$ cat config.mk
export PLATFORM = asap7
export DESIGN_NAME = alu_op_sequencer
export DESIGN_NICKNAME = d
export VERILOG_FILES = /design/src/rtl/alu_seq_pkg.sv /design/src/rtl/alu_mul_stepper.sv /design/src/rtl/alu_op_sequencer.sv
export SDC_FILE = /design/constraint.sdc
export NUM_CORES = 1
export LEC_CHECK = 0
export ABC_CLOCK_PERIOD_IN_PS = 690
export BUFFER_PORTS_ARGS = -buffer_cell BUFx2_ASAP7_75t_R
export CAP_MARGIN = 20
export CORE_MARGIN = 1.2
export CORE_UTILIZATION = 60
export CORNER = TC
export DETAILED_ROUTE_END_ITERATION = 7
export PLACE_DENSITY_LB_ADDON = 0.1
export SLEW_MARGIN = 40
export SYNTH_ARGS = -nofsm -noshare
export SYNTH_HDL_FRONTEND = slang
export SYNTH_SLANG_ARGS = --single-unit
$ cat constraint.sdc
# times in ps, capacitances in fF
create_clock -name clk -period 690 [get_ports clk]
set_clock_uncertainty 15 [all_clocks]
set_input_delay 69 -clock clk [delete_from_list [all_inputs] [get_ports clk]]
set_output_delay 69 -clock clk [all_outputs]
set_load 0.5 [all_outputs]
$ cat src/rtl/alu_seq_pkg.sv
// Shared types and encodings for the ALU command sequencer and its MUL stepper.
package alu_seq_pkg;

   localparam int unsigned WIDTH_DEF    = 16;
   localparam int unsigned MUL_CNTW_DEF = 5;

   typedef enum logic [1:0] {
      ST_IDLE = 2'd0,
      ST_EXEC = 2'd1,
      ST_MUL  = 2'd2,
      ST_RESP = 2'd3
   } state_e;

   localparam logic [2:0] OP_ADD = 3'd0;
   localparam logic [2:0] OP_SUB = 3'd1;
   localparam logic [2:0] OP_AND = 3'd2;
   localparam logic [2:0] OP_OR  = 3'd3;
   localparam logic [2:0] OP_MUL = 3'd4;

   localparam logic [1:0] ALU_ADD = 2'b00;
   localparam logic [1:0] ALU_SUB = 2'b01;
   localparam logic [1:0] ALU_AND = 2'b10;
   localparam logic [1:0] ALU_OR  = 2'b11;

endpackage

$ cat src/rtl/alu_mul_stepper.sv
// Accumulator / multiplier-shift register for the unsigned shift-and-add multiply.
// Each step folds the external ALU sum back in and shifts {acc,q} right by one.
module alu_mul_stepper #(
   parameter int unsigned WIDTH = 16,
   parameter int unsigned CNTW  = 5
) (
   input  logic             clk,
   input  logic             reset_n,
   input  logic             start,
   input  logic             step,
   input  logic [WIDTH-1:0] b_in,
   input  logic [WIDTH-1:0] alu_o,
   input  logic             alu_cout,
   output logic [WIDTH-1:0] acc_d,
   output logic [WIDTH-1:0] q_d,
   output logic             last
);

   logic [WIDTH-1:0] acc_q;
   logic [WIDTH-1:0] q_q;
   logic [CNTW-1:0]  cnt_q;
   logic [CNTW-1:0]  cnt_d;

   // Next-value logic for accumulator, multiplier shift register and step count.
   always_comb begin
      acc_d = acc_q;
      q_d   = q_q;
      cnt_d = cnt_q;
      if (start) begin
         acc_d = {WIDTH{1'b0}};
         q_d   = b_in;
         cnt_d = {CNTW{1'b0}};
      end else if (step) begin
         acc_d = {alu_cout, alu_o[WIDTH-1:1]};
         q_d   = {alu_o[0], q_q[WIDTH-1:1]};
         cnt_d = cnt_q + {{(CNTW-1){1'b0}}, 1'b1};
      end else begin
         acc_d = acc_q;
      end
   end

   // Stepper state registers.
   always_ff @(posedge clk or negedge reset_n) begin
      if (!reset_n) begin
         acc_q <= {WIDTH{1'b0}};
         q_q   <= {WIDTH{1'b0}};
         cnt_q <= {CNTW{1'b0}};
      end else begin
         acc_q <= acc_d;
         q_q   <= q_d;
         cnt_q <= cnt_d;
      end
   end

   assign last = (cnt_q == CNTW'(WIDTH - 1));

endmodule

$ cat src/rtl/alu_op_sequencer.sv
// Command front-end for the external 16-bit ALU: one command in flight, registered
// ALU drive, 16-step MUL using the ALU adder, registered 32-bit response.
module alu_op_sequencer
   import alu_seq_pkg::*;
#(
   parameter int unsigned WIDTH    = WIDTH_DEF,
   parameter int unsigned MUL_CNTW = MUL_CNTW_DEF
) (
   input  logic               clk,
   input  logic               reset_n,
   input  logic               cmd_valid,
   output logic               cmd_ready,
   input  logic [2:0]         cmd_op,
   input  logic [WIDTH-1:0]   cmd_a,
   input  logic [WIDTH-1:0]   cmd_b,
   output logic               rsp_valid,
   input  logic               rsp_ready,
   output logic [2*WIDTH-1:0] rsp_data,
   output logic               rsp_err,
   output logic [1:0]         alu_op,
   output logic [WIDTH-1:0]   alu_a,
   output logic [WIDTH-1:0]   alu_b,
   input  logic [WIDTH-1:0]   alu_o,
   input  logic               alu_cout
);

   if (WIDTH != 16) begin : g_width_chk
      $error("alu_op_sequencer: WIDTH must be 16 to match the ALU");
   end

   state_e             state_q, state_d;
   logic [WIDTH-1:0]   a_q, a_d;
   logic [2*WIDTH-1:0] rsp_data_q, rsp_data_d;
   logic               rsp_err_q, rsp_err_d;
   logic               rsp_valid_q, rsp_valid_d;
   logic               cmd_ready_q, cmd_ready_d;
   logic [1:0]         alu_op_q, alu_op_d;
   logic [WIDTH-1:0]   alu_a_q, alu_a_d;
   logic [WIDTH-1:0]   alu_b_q, alu_b_d;
   logic               mul_start_s;
   logic               mul_step_s;
   logic               mul_last_s;
   logic [WIDTH-1:0]   acc_d_s;
   logic [WIDTH-1:0]   q_d_s;

   alu_mul_stepper #(
      .WIDTH (WIDTH),
      .CNTW  (MUL_CNTW)
   ) u_mul_stepper (
      .clk      (clk),
      .reset_n  (reset_n),
      .start    (mul_start_s),
      .step     (mul_step_s),
      .b_in     (cmd_b),
      .alu_o    (alu_o),
      .alu_cout (alu_cout),
      .acc_d    (acc_d_s),
      .q_d      (q_d_s),
      .last     (mul_last_s)
   );

   // Next-state and next-output logic; ALU drive is precomputed for the following cycle.
   always_comb begin
      state_d     = state_q;
      a_d         = a_q;
      rsp_data_d  = rsp_data_q;
      rsp_err_d   = rsp_err_q;
      alu_op_d    = ALU_ADD;
      alu_a_d     = {WIDTH{1'b0}};
      alu_b_d     = {WIDTH{1'b0}};
      mul_start_s = 1'b0;
      mul_step_s  = 1'b0;
      case (state_q)
         ST_IDLE: begin
            if (cmd_valid) begin
               a_d        = cmd_a;
               rsp_data_d = {(2*WIDTH){1'b0}};
               rsp_err_d  = 1'b0;
               case (cmd_op)
                  OP_ADD, OP_SUB, OP_AND, OP_OR: begin
                     state_d  = ST_EXEC;
                     alu_op_d = cmd_op[1:0];
                     alu_a_d  = cmd_a;
                     alu_b_d  = cmd_b;
                  end
                  OP_MUL: begin
                     state_d     = ST_MUL;
                     mul_start_s = 1'b1;
                     alu_b_d     = cmd_b[0] ? cmd_a : {WIDTH{1'b0}};
                  end
                  default: begin
                     state_d   = ST_RESP;
                     rsp_err_d = 1'b1;
                  end
               endcase
            end else begin
               state_d = ST_IDLE;
            end
         end
         ST_EXEC: begin
            rsp_data_d = {{(WIDTH-1){1'b0}}, alu_cout, alu_o};
            state_d    = ST_RESP;
         end
         ST_MUL: begin
            mul_step_s = 1'b1;
            if (mul_last_s) begin
               rsp_data_d = {acc_d_s, q_d_s};
               state_d    = ST_RESP;
            end else begin
               alu_a_d = acc_d_s;
               alu_b_d = q_d_s[0] ? a_q : {WIDTH{1'b0}};
            end
         end
         ST_RESP: begin
            if (rsp_ready) begin
               state_d = ST_IDLE;
            end else begin
               state_d = ST_RESP;
            end
         end
         default: begin
            state_d = ST_IDLE;
         end
      endcase
      cmd_ready_d = (state_d == ST_IDLE);
      rsp_valid_d = (state_d == ST_RESP);
   end

   // Sequencer state and registered outputs.
   always_ff @(posedge clk or negedge reset_n) begin
      if (!reset_n) begin
         state_q     <= ST_IDLE;
         a_q         <= {WIDTH{1'b0}};
         rsp_data_q  <= {(2*WIDTH){1'b0}};
         rsp_err_q   <= 1'b0;
         rsp_valid_q <= 1'b0;
         cmd_ready_q <= 1'b1;
         alu_op_q    <= ALU_ADD;
         alu_a_q     <= {WIDTH{1'b0}};
         alu_b_q     <= {WIDTH{1'b0}};
      end else begin
         state_q     <= state_d;
         a_q         <= a_d;
         rsp_data_q  <= rsp_data_d;
         rsp_err_q   <= rsp_err_d;
         rsp_valid_q <= rsp_valid_d;
         cmd_ready_q <= cmd_ready_d;
         alu_op_q    <= alu_op_d;
         alu_a_q     <= alu_a_d;
         alu_b_q     <= alu_b_d;
      end
   end

   assign cmd_ready = cmd_ready_q;
   assign rsp_valid = rsp_valid_q;
   assign rsp_data  = rsp_data_q;
   assign rsp_err   = rsp_err_q;
   assign alu_op    = alu_op_q;
   assign alu_a     = alu_a_q;
   assign alu_b     = alu_b_q;

endmodule

; ---- Word level (Yosys, flattened, before mapping)
; Index checks and enable logic that the tools add are counted.
[totals]
regBits = 124
input_bits = 56
output_inout_bits = 69
word_cells = 65
[classes]
n_addsub = 1
eq_ne = 11
muxes = 32
reduce_logical = 9
[ops]
columns = op, count
row1 = $mux 16, 11
row2 = $pmux 16 s2, 3
row3 = $pmux 32 s3, 1
row4 = $mux 32, 2
row5 = $mux 2, 6
row6 = $mux 5, 2
row7 = $pmux 2 s4, 1
row8 = $eq 2x2->1 const B, 3
row9 = $eq 3x2->1 const B, 2
row10 = $add 5x1->5 const B, 1
row11 = $eq 5x4->1 const B, 1
row12 = $mux 1, 5
row13 = $reduce_or 5->1, 1
row14 = $logic_not 2->1, 2
row15 = $ne 2x2->1 const B, 2
row16 = $pmux 2 s2, 1
row17 = $reduce_or 4->1, 1
row18 = $eq 3x1->1 const B, 1
row19 = $eq 3x3->1 const B, 1
row20 = $logic_not 3->1, 1
row21 = $reduce_and 3->1, 1
row22 = $reduce_bool 3->1, 1
row23 = $eq 2x1->1 const B, 1
row24 = $reduce_and 2->1, 1
row25 = $reduce_bool 2->1, 1

; ---- Longest topological paths before layout
; Gate-level depths: netlist (run 1).
[logic_depth]
word_depth = 8
mapped_depth = 7
ltp_nobuf = 4

; ---- By module
; A second synthesis (run 1) with hierarchy kept.
[hier_totals]
cells_unflattened = 523
area_unflattened_um2 = 82.392
[by_module_without_submodules]
columns = mod, n_inst, cells_per_inst, area_each_um2
row1 = alu_op_sequencer, 1, 357, 56.060
row2 = alu_mul_stepper, 1, 166, 26.331

; ---- Least setup slack after synthesis (run 1)
; No wires, ideal clock.
[synth_timing]
path_kind = flip-flop to flip-flop
start = register state_q[0]
end = register rsp_data_q[10], in the netlist rsp_data[10]
setup_time_ps = 25.8
arrival_time_ps = 248.8
required_time_ps = 649.2
setup_slack_ps = 400.4
stages_incl_launch_ff = 6
path_buffers = 2
path_cell_list = DFFASRHQNx1 BUFx2 AND5x2 NOR2x1 BUFx2 AOI21x1
[synth_between]
elab_chain_len = 6
word_cells_on_any_way = 13
[synth_rtl]
columns = item, line
row1 = "start, declared", alu_op_sequencer.sv:31  ; state_e state_q, state_d;
row2 = "start signal, assigned", alu_op_sequencer.sv:142  ; state_q <= state_d;
row3 = $eq 2x2->1, alu_op_sequencer.sv:73  ; case (state_q)
row4 = $mux 1, alu_op_sequencer.sv:73
row5 = $mux 16, alu_mul_stepper.sv:33  ; end else if (step) begin
row6 = $mux 16, alu_mul_stepper.sv:29  ; if (start) begin
row7 = $mux 32, alu_op_sequencer.sv:106  ; if (mul_last_s) begin
row8 = $pmux 32 s3, alu_op_sequencer.sv:73
row9 = "end signal, assigned", alu_op_sequencer.sv:134  ; rsp_data_q <= {(2*WIDTH){1'b0}};
row10 = "end signal, assigned", alu_op_sequencer.sv:144  ; rsp_data_q <= rsp_data_d;
row11 = "end, declared", alu_op_sequencer.sv:33  ; logic [2*WIDTH-1:0] rsp_data_q, rsp_data_d;
; Several ways; a longest one is shown, not always the timed one. The select of a mux whose other input is x is not followed.
; A chain may end at the register's enable or synchronous reset.

; ---- Worst setup path after layout (run 1)
[layout_timing]
start = register state_q[0]
end = register rsp_data_q[8], in the netlist rsp_data[8]
; The elaborated chain is that of the path after synthesis.

==> impl_results.md, run 1 <==
- Vias in the first global route: 5845
- FF+latch count, synth: 123
- Total global-route track usage: 11.1%
- Rel. slew slack: 41.7%
- Hold/Removal Path Class: input port to register
- M3 GRT Util: 20.7%
- CTS tree: done
- FP Rows: 43
- Sequential fraction of the synthesis area: 54.2%
- Avg Inst Size Synth: 0.152 µm²
- CP Class: register to register
- Top cells by count, synth: 123 x DFFASRHQNx1, 119 x INVx1, 53 x AO21x1
- Final Max Slew Viols: 0
- Initial Util: 62.3%
- Synth area leaders: DFFASRHQNx1 54%, INVx1 6.1%, AO21x1 5.4%, AOI21x1 4.9%, AND2x2 3.7%
- Fmax: 1960 MHz
- R2r startpoint: state_q[0]
- Peak supply drop: 3470 µV
- CTS clk-pin slew, worst paths: 14 ps
- Outcome: finished clean
- Grt M2 use: 26.9%
- Wire length per cell: 2.06 µm
- Dpl hpwl: 1.35 mm
- Post-synth top area share: 54.2%
- Clock root buffer: BUFx4
- Worst setup margin: 179 ps
- Via density: 7.03
- CP arrival: 557 ps
- Final GP Congestion: 0.548
- GR Util M4: 3.92%
- Hold path start: cmd_b[12]
- Largest net degree at the start of global routing: 85
- Worst-skew pair later-pin latency: 82 ps
- Cell variety after synth: 29
- First-pass GRT wire length: 3.00 mm
- CP Launch Point: state_q[0]
- Layout cell share with drive strength beyond 1: 34.8%
- Total CTS buffers: 17
- Setup bufs post-CTS: 0
- Tmin final: 511 ps
- DRT iter0 DRCs: 302
- # setup viols final: 0
- Synth Flop Type: DFFASRHQNx1
- Drt total wl: 1.89 mm
- Final cycle utilization of the critical path: 74.0%
- R2R Setup Slk: 179 ps
- Core footprint: 138 µm²
- Most frequent cell after synthesis: DFFASRHQNx1
- H-tree depth: 4
- DR vias: 6445
- Worst-path fanout max: 35
- Dpl ws: 184 ps
- Die H: 14.4 µm
- Routed Antenna Nets: 0
- Worst EP required: 736 ps
- Critical Path Sink Type: register
- Worst setup SP type: register
- RSZ-0062 raised after global routing: no
- Final layout net count: 875
- Sum Neg Setup Slack: 0 ps
- Gr busiest metal: M2
- Overflow after GRT: 0
- Sink Count: 123
- Leak: 74.8 nW
- IO Pins: 125
- Final Hold Viols: 0
- Async SR Flop Fraction: 100%
- CTS resizes: 0
- DRC: 0
- Area grow syn2layout: 25.0%
- TritonRoute pass-1 iters: 4
- Mapped cell area: 86.0 µm²
- ANT cells: 0
- Pwr Density: 9440 nW/µm²
- Worst-Margin Slew: 187 ps
- Die width: 14.4 µm
- Max clock buf depth: 2
- Input/output buffers: 124
- Largest area contributor in the netlist: DFFASRHQNx1
- YS warnings: 1
- Die ar.: 206 µm²
- Syn Inst Count: 565
- Max cap viols: 0
-- power breakdown --
part	switching, mW	internal (mW)	total (mW)
Combinational	0.194	0.196	0.390
Sequential	0.0540	0.340	0.394
Clock	0.0823	0.149	0.231
-- critical path: stages (launching register included) --
cell and delay (ps):
DFFASRHQNx1 129, BUFx3 63, AND5x2 95, NOR2x1 69
BUFx3 43, BUFx6f 25, BUFx4f 28, AOI21x1 14
-- path summary, 6_finish.rpt --
| check | end | cells past startpoint |
|---|---|---|
| setup / recovery | rsp_data[8] | 7 |
| hold / removal | alu_b[12] | 2 |
| max in group asynchronous | alu_a[12] | 4 |
| setup reg to reg | rsp_data[8] | 7 |
| min in group asynchronous | state_q[1] | 3 |
| hold reg to reg | rsp_data[0] | 1 |
-- registers in the layout, indices dropped and copies added, names as in the netlist --
name	cells
rsp_data	32
u_mul_stepper.cnt_q	5
rsp_valid	1
alu_a	16
alu_b	16
state_q	2
alu_op	2
a_q	16
cmd_ready	1
u_mul_stepper.q_q	15
u_mul_stepper.acc_q	16
rsp_err	1
-- cell usage in the layout (no fill, tap or decap), types with 2 or more instances in the layout --
| master | instances |
|---|---|
| BUFx4f | 2 |
| NOR2x1 | 5 |
| BUFx3 | 8 |
| AOI21x1 | 36 |
| TIEHIx1 | 123 |
| AO222x2 | 15 |
| AND4x1 | 16 |
| BUFx6f | 2 |
| INVx1 | 119 |
| BUFx2 | 155 |
| BUFx4 | 2 |
| OR4x1 | 2 |
| OA222x2 | 17 |
| BUFx16f | 2 |
| OAI21x1 | 4 |
| AND3x1 | 21 |
| OR3x1 | 17 |
| BUFx10 | 22 |
| INVx3 | 2 |
| DFFASRHQNx1 | 123 |
| OA211x2 | 14 |
| OA21x2 | 4 |
| AO32x1 | 17 |
| NAND2x1 | 4 |
| AND2x2 | 36 |
| AO21x1 | 53 |
-- kinds of logic after synthesis --
group / Yosys count / synth area share, %
other cells: 1 / 0.0509
simple gates: 105 / 11.5
xor+xnor: 2 / 0.373
flops: 123 / 54.2
buf+inv: 172 / 11.4
compound gates: 162 / 22.5
-- cell type report --
type                            instances  area [µm²]
Clock inverter                          3       0.233
Tap cell                               86        2.51
Timing Repair Buffer                  166        13.0
Sequential cell                       123        46.6
Multi-Input combinational cell        269        29.5
Inverter                              119        5.21
Tie cell                              123        5.38
Clock buffer                           28        5.06
Fill cell                             672        30.4
-- metal layers --
metal / vias to the layer above / part of all wire [%] / routed length (µm)
M7: - / 0 / 0
M6: 0 / 0 / 0
M5: 0 / 3.9 / 74
M4: 81 / 15 / 279
M3: 587 / 47 / 885
M2: 3472 / 34 / 651
M1: 2305 / - / -
-- timing repair --
item,4_1_cts,5_1_grt
hold buffers,18,10
setup endpoints to repair,0,0
hold endpoints to repair,18,22
-- per-stage QoR --
step | std cells | hold slack [ps] | power, mW | cell area, µm² | utilization [%]
2_1_floorplan | 687 | 27.3 | 0.706 | 91.3 | -
3_3_place_gp | 851 | 43.0 | 0.771 | 98.9 | 71.7
3_5_place_dp | 854 | 43.5 | 0.782 | 99.3 | 72.0
4_1_cts | 903 | 0.482 | 1.01 | 106 | 76.8
5_1_grt | 917 | 0.00784 | 1.05 | 108 | 77.9
6_report | 917 | 3.74 | 1.02 | 108 | 77.9
(Power assumes the default switching activity.)
==> run 2: changes to the inputs <==
--- a/config.mk
+++ b/config.mk
@@ -5,11 +5,12 @@
 export SDC_FILE = /design/constraint.sdc
 export NUM_CORES = 1
 export LEC_CHECK = 0
-export ABC_CLOCK_PERIOD_IN_PS = 690
+export ABC_AREA = 1
+export ABC_CLOCK_PERIOD_IN_PS = 450
 export BUFFER_PORTS_ARGS = -buffer_cell BUFx2_ASAP7_75t_R
 export CAP_MARGIN = 20
 export CORE_MARGIN = 1.2
-export CORE_UTILIZATION = 60
+export CORE_UTILIZATION = 52
 export CORNER = TC
 export DETAILED_ROUTE_END_ITERATION = 7
 export PLACE_DENSITY_LB_ADDON = 0.1
==> constraint.sdc (replaced) <==
# times in ps, capacitances in fF
create_clock -name clk -period 450 [get_ports clk]
set_clock_uncertainty 15 [all_clocks]
set_input_delay 45 -clock clk [delete_from_list [all_inputs] [get_ports clk]]
set_output_delay 45 -clock clk [all_outputs]
set_load 0.5 [all_outputs]
==> run 2 against run 1 <==
Critical path depth stayed put. Area after synthesis is 16% higher. Register-to-register slack got worse by 120 ps. Global-route usage down 0.62 points. First-iteration DRC count down 61%. Sequential power increased by 43%. Sequential cell count rose by 1.
==> impl_results.md, run 2 <==
- Peak supply drop: 5200 µV
- Worst EP required: 498 ps
- Final Hold Viols: 0
- Sink Count: 124
- Synth area leaders: DFFASRHQNx1 47%, NOR2x1 7.9%, INVx1 7.7%, NAND2x1 7.5%, AOI21x1 5.9%
- Input/output buffers: 124
- CP arrival: 444 ps
- # setup viols final: 0
- Leak: 87.8 nW
- FF+latch count, synth: 124
- Die width: 16.3 µm
- Routed Antenna Nets: 0
- Hold/Removal Path Class: input port to register
- Final cycle utilization of the critical path: 88.0%
- Pwr Density: 13700 nW/µm²
- Most frequent cell after synthesis: INVx1
- CTS clk-pin slew, worst paths: 14 ps
- Final Non-Filler Cells: 1212
- Wire length per cell: 1.80 µm
- Post-synth top area share: 47.0%
- Clock root buffer: BUFx4
- Initial Util: 53.6%
- Synth Flop Type: DFFASRHQNx1
- Sequential fraction of the synthesis area: 47.0%
- Via density: 6.02
- Final Max Slew Viols: 0
- Drt total wl: 2.18 mm
- Largest net degree at the start of global routing: 67
- Critical Path Sink Type: register
- Mapped cell area: 100 µm²
- Worst setup SP type: register
- CP Launch Point: state_q[0]
- Core footprint: 187 µm²
- Largest area contributor in the netlist: DFFASRHQNx1
- Number of flip-flops under the largest register name: 32
- Max cap viols: 0
- DRT iter0 DRCs: 119
- YS warnings: 1
- First-pass GRT wire length: 3.53 mm
- Cell variety after synth: 28
- ANT cells: 0
- Placed insts: 1080
- WL M4: 196 µm
- Sum Neg Setup Slack: 0 ps
- RSZ-0062 raised after global routing: no
- Tmin final: 396 ps
- Dpl ws: 62.1 ps
- Die H: 16.3 µm
- Outcome: finished clean
- Vias in the first global route: 7041
- Die ar.: 265 µm²
- Worst-skew pair later-pin latency: 84 ps
- CTS tree: done
- CP Class: register to register
- DRC: 0
- Syn Inst Count: 758
- Dpl hpwl: 1.54 mm
- Routed length on M3: 1.14 mm
- Max clock buf depth: 2
- R2r startpoint: state_q[0]
- DR vias: 7302
- Final layout net count: 1155
- Total global-route track usage: 10.5%
- Area grow syn2layout: 27.9%
- IO Pins: 125
- Layout cell share with drive strength beyond 1: 26.9%
- Worst-Margin Slew: 152 ps
- Avg Inst Size Synth: 0.132 µm²
- Worst-path fanout max: 32
- Async SR Flop Fraction: 100%
- Final GP Congestion: 0.554
- H-tree depth: 4
- Worst setup margin: 54.2 ps
- Top cells by count, synth: 177 x INVx1, 124 x DFFASRHQNx1, 90 x NOR2x1
- TritonRoute pass-1 iters: 3
- M2 wire length: 755 µm
- Commonest non-fill, non-tap cell in the layout: BUFx2
- Overflow after GRT: 0
- Total CTS buffers: 17
- Hold path start: cmd_valid
- Most frequent cells in the layout: 223 x BUFx2, 177 x INVx1, 124 x DFFASRHQNx1, 124 x TIEHIx1, 90 x NOR2x1
- Fmax: 2530 MHz
- Design Power: 1.75 mW
- FP Rows: 50
- Rel. slew slack: 52.4%
[run 2: cell types whose count changed after synthesis, sizes merged, moves of 15 or more]
cell / change
NOR2: +87
NAND2: +83
INV: +62
OAI21: +37
AND2: -19
AO32: -17
NOR3: +17
OA222: -17
OR3: +17
AND3: -16
AND4: -16
AO222: -15
AOI21: +15
[run 2: cell type report]
cell class / count / area (µm²)
fillers: 1079 / 58.7
flip-flops and latches: 124 / 47.0
multi-input cells: 412 / 41.3
repair buffers: 239 / 18.2
inverters: 181 / 8.02
tie cells: 124 / 5.42
clock buffers: 23 / 4.30
well taps: 100 / 2.92
clock inverters: 9 / 0.700
[run 2: worst paths after layout]
kind	to	slack (ps)	cells past startpoint
min reg2reg	u_mul_stepper.cnt_q[3]	44	1
max	rsp_data[22]	54	7
min in group asynchronous	u_mul_stepper.cnt_q[2]	6	5
max reg2reg	rsp_data[22]	54	7
min	rsp_valid	2	4
max in group asynchronous	state_q[1]	321	7
[run 2: power by group]
| part | switching (mW) | internal [mW] |
|---|---|---|
| registers | 0.0583 | 0.506 |
| clock network | 0.138 | 0.202 |
| logic | 0.513 | 0.332 |
[run 2: per-stage QoR]
step	util, %	hold slack [ps]	area, µm²
after global routing	68.5	0.295	128
after CTS	68.3	0.201	127
after global placement	61.8	43.6	115
after detailed placement	61.8	44.1	115
final	68.5	2.09	128
after floorplan	-	3.33	105
[run 2: metal layers]
metal	track usage, %	share of wire, %
M2	23.1	35
M3	22.1	52
M4	2.85	9.0
M5	3.19	4.3
M6	0	0
M7	0	0
[run 2: kinds of logic after synthesis]
| group | Yosys count | synth area share, % |
|---|---|---|
| AO/OA/AOI/OAI | 154 | 16.7 |
| buffers and inverters | 221 | 11.6 |
| flip-flops | 124 | 47.0 |
| AND/OR/NAND/NOR | 258 | 24.6 |
| other | 1 | 0.0437 |
[run 2: timing repair]
| item | 4_1_cts | 5_1_grt |
|---|---|---|
| hold buffers | 98 | 0 |
| resized for setup | 0 | 0 |
| endpoints found under the setup margin | 0 | 0 |
| setup buffers | 0 | 0 |
| hold endpoints to repair | 153 | 0 |
[run 2: worst max-delay path, stage by stage, from the launching register on]
cell,delay [ps]
DFFASRHQNx1,89
INVx2,45
NAND2x2,45
AND2x2,40
OAI21x1,8
BUFx3,59
NOR2x1,34
NOR2x1,16
==> run 3: changes to the inputs <==
--- a/config.mk
+++ b/config.mk
@@ -10,7 +10,7 @@
 export BUFFER_PORTS_ARGS = -buffer_cell BUFx2_ASAP7_75t_R
 export CAP_MARGIN = 20
 export CORE_MARGIN = 1.2
-export CORE_UTILIZATION = 52
+export CORE_UTILIZATION = 40
 export CORNER = TC
 export DETAILED_ROUTE_END_ITERATION = 7
 export PLACE_DENSITY_LB_ADDON = 0.1
==> run 3 against run 2 <==
Clock power up 2%. Largest cell class unchanged. Core utilization fell by 16 points. Sequential cell count stayed put. Setup slack improved by 29 ps.
==> impl_results.md, run 3 (synthesis gave the netlist of run 2 again) <==
- FP Rows: 58
- CP max-delay cell: DFFASRHQNx1
- Total CTS buffers: 17
- R2R Setup Slk: 84 ps
- Max clock buf depth: 2
- Worst-Margin Slew: 169 ps
- CP arrival: 413 ps
- Final GP Congestion: 0.542
- Reg2reg end: rsp_data[26]
- Crit-path max cell delay: 72 ps
- First-pass GRT wire length: 3.55 mm
- RSZ-0062 raised after global routing: no
- Pwr Density: 13700 nW/µm²
- DR vias: 7115
- Hold/Removal Path Class: input port to register
- Drt total wl: 2.24 mm
- Peak supply drop: 4070 µV
- Final layout net count: 1157
- IO Pins: 125
- Largest net degree at the start of global routing: 67
- Overflow after GRT: 0
- Hold path start: alu_o[1]
- Multi-input gate area: 41.3 µm²
- Core footprint: 247 µm²
- Routed length on M3: 1.17 mm
- Vias in the first global route: 6940
- Via density: 5.80
- Number of flip-flops under the largest register name: 32
- Max cap viols: 0
- Cells along the critical path: BUFx3 -> INVx2 -> NAND2x1 -> BUFx3 -> OAI21x1 -> BUFx3 -> NOR2x1 -> NOR2x1
- Filler cells: 1467
- CTS tree: done
- Fmax: 2730 MHz
- Final cycle utilization of the critical path: 81.4%
- DRT iter0 DRCs: 103
- Clock root buffer: BUFx4
- R2r startpoint: state_q[1]
- Final Hold Viols: 0
- CTS clk-pin slew, worst paths: 15 ps
- Worst EP required: 497 ps
- Die width: 18.2 µm
- Most frequent cells in the layout: 222 x BUFx2, 177 x INVx1, 124 x DFFASRHQNx1, 124 x TIEHIx1, 90 x NOR2x1
- TritonRoute pass-1 iters: 4
- Die H: 18.2 µm
- Area grow syn2layout: 28.7%
- Worst hold path cell count: 6
- M2 wire length: 848 µm
- # setup viols final: 0
- Worst setup SP type: register
- Outcome: finished clean
- Rel. slew slack: 47.3%
- DRC: 0
- Tmin final: 366 ps
- ANT cells: 0
- CTS resizes: 0
- Layout Utilization: 52.2%
- CP Class: register to register
- Total global-route track usage: 8.53%
- H-tree depth: 4
- Leak: 89.1 nW
- Worst-skew pair later-pin latency: 83 ps
- Critical Path Sink Type: register
- Sum Neg Setup Slack: 0 ps
- Input/output buffers: 124
- Worst Hold End: rsp_data[1]
- Final Max Slew Viols: 0
- Dpl hpwl: 1.62 mm
- WL M4: 150 µm
- CP delay by family, top: buffers and inverters
- Worst-path fanout max: 32
- CP most frequent cell: BUFx3
- Commonest non-fill, non-tap cell in the layout: BUFx2
- Routed Antenna Nets: 0
- Register Area: 47.0 µm²
- Die ar.: 332 µm²
- Wire length per cell: 1.83 µm
- Initial Util: 40.5%
- Sink Count: 124
- CP bufs+invs: 4
- FF-to-FF path depth: 8
- Layout cell share with drive strength beyond 1: 26.8%
run 3: changes by cell type in the layout (fill, tap and decap cells not counted):
cell	before	now
BUFx2	223	222
BUFx4	1	3
BUFx16f	0	2
INVx4	4	3
BUFx12	2	0
INVx3	7	3
BUFx8	1	4
BUFx6f	4	3
BUFx3	12	13
run 3: stage by stage:
step / hold WS (ps) / instance area [µm²] / std cells / setup WS, ps / total power, mW
detailed placement: 44.1 / 116 / 1097 / 91.0 / 1.40
floorplan: 3.33 / 105 / 881 / 157 / 1.24
global placement: 43.6 / 116 / 1097 / 91.9 / 1.40
finish: 2.18 / 129 / 1227 / 83.7 / 1.76
CTS: 0.870 / 128 / 1225 / 76.2 / 1.77
global route: 0.396 / 129 / 1227 / 69.4 / 1.84
run 3: how the worst max path moves through the flow:
stage	end	depth (start not counted)	start	slack [ps]
6_report	rsp_data[26]	8	state_q[1]	84
5_1_grt	rsp_data[28]	8	state_q[1]	69
4_1_cts	alu_b[0]	7	state_q[0]	76
3_5_place_dp	rsp_data[27]	8	state_q[1]	91
3_3_place_gp	cmd_ready	6	state_q[0]	92
2_1_floorplan	rsp_data[10]	7	state_q[1]	157
run 3: layout make-up:
| cell class | instances | share of cell area (%) |
|---|---|---|
| repair buffers | 241 | 14.4 |
| inverters | 181 | 6.23 |
| flip-flops and latches | 124 | 36.5 |
| multi-input cells | 412 | 32.1 |
| clock buffers | 25 | 3.69 |
| tie cells | 124 | 4.21 |
| well taps | 116 | 2.63 |
| clock inverters | 4 | 0.249 |
run 3: where the power goes:
part	total (mW)	internal (mW)	switching (mW)	leakage, nW
Combinational	0.850	0.338	0.512	61.3
Clock	0.349	0.218	0.131	7.33
Sequential	0.563	0.506	0.0572	20.4
Total	1.76	1.06	0.700	89.1
run 3: repair_timing:
action | CTS | global route
endpoints found under the hold margin | 157 | 0
setup buffers | 0 | 0
hold buffers | 99 | 0
run 3: worst reg2reg max path, stage by stage (launching register included):
cell	delay [ps]
DFFASRHQNx1	72
BUFx3	42
INVx2	16
NAND2x1	16
BUFx3	38
OAI21x1	21
BUFx3	61
NOR2x1	49
NOR2x1	15
run 3: routing by layer:
| layer | track usage, % | up-vias | share of wire [%] |
|---|---|---|---|
| M1 | - | 2845 | - |
| M2 | 18.8 | 3894 | 38 |
| M3 | 18.0 | 286 | 52 |
| M4 | 2.78 | 90 | 6.7 |
| M5 | 1.99 | 0 | 2.9 |
| M6 | 0 | 0 | 0 |
| M7 | 0 | - | 0 |
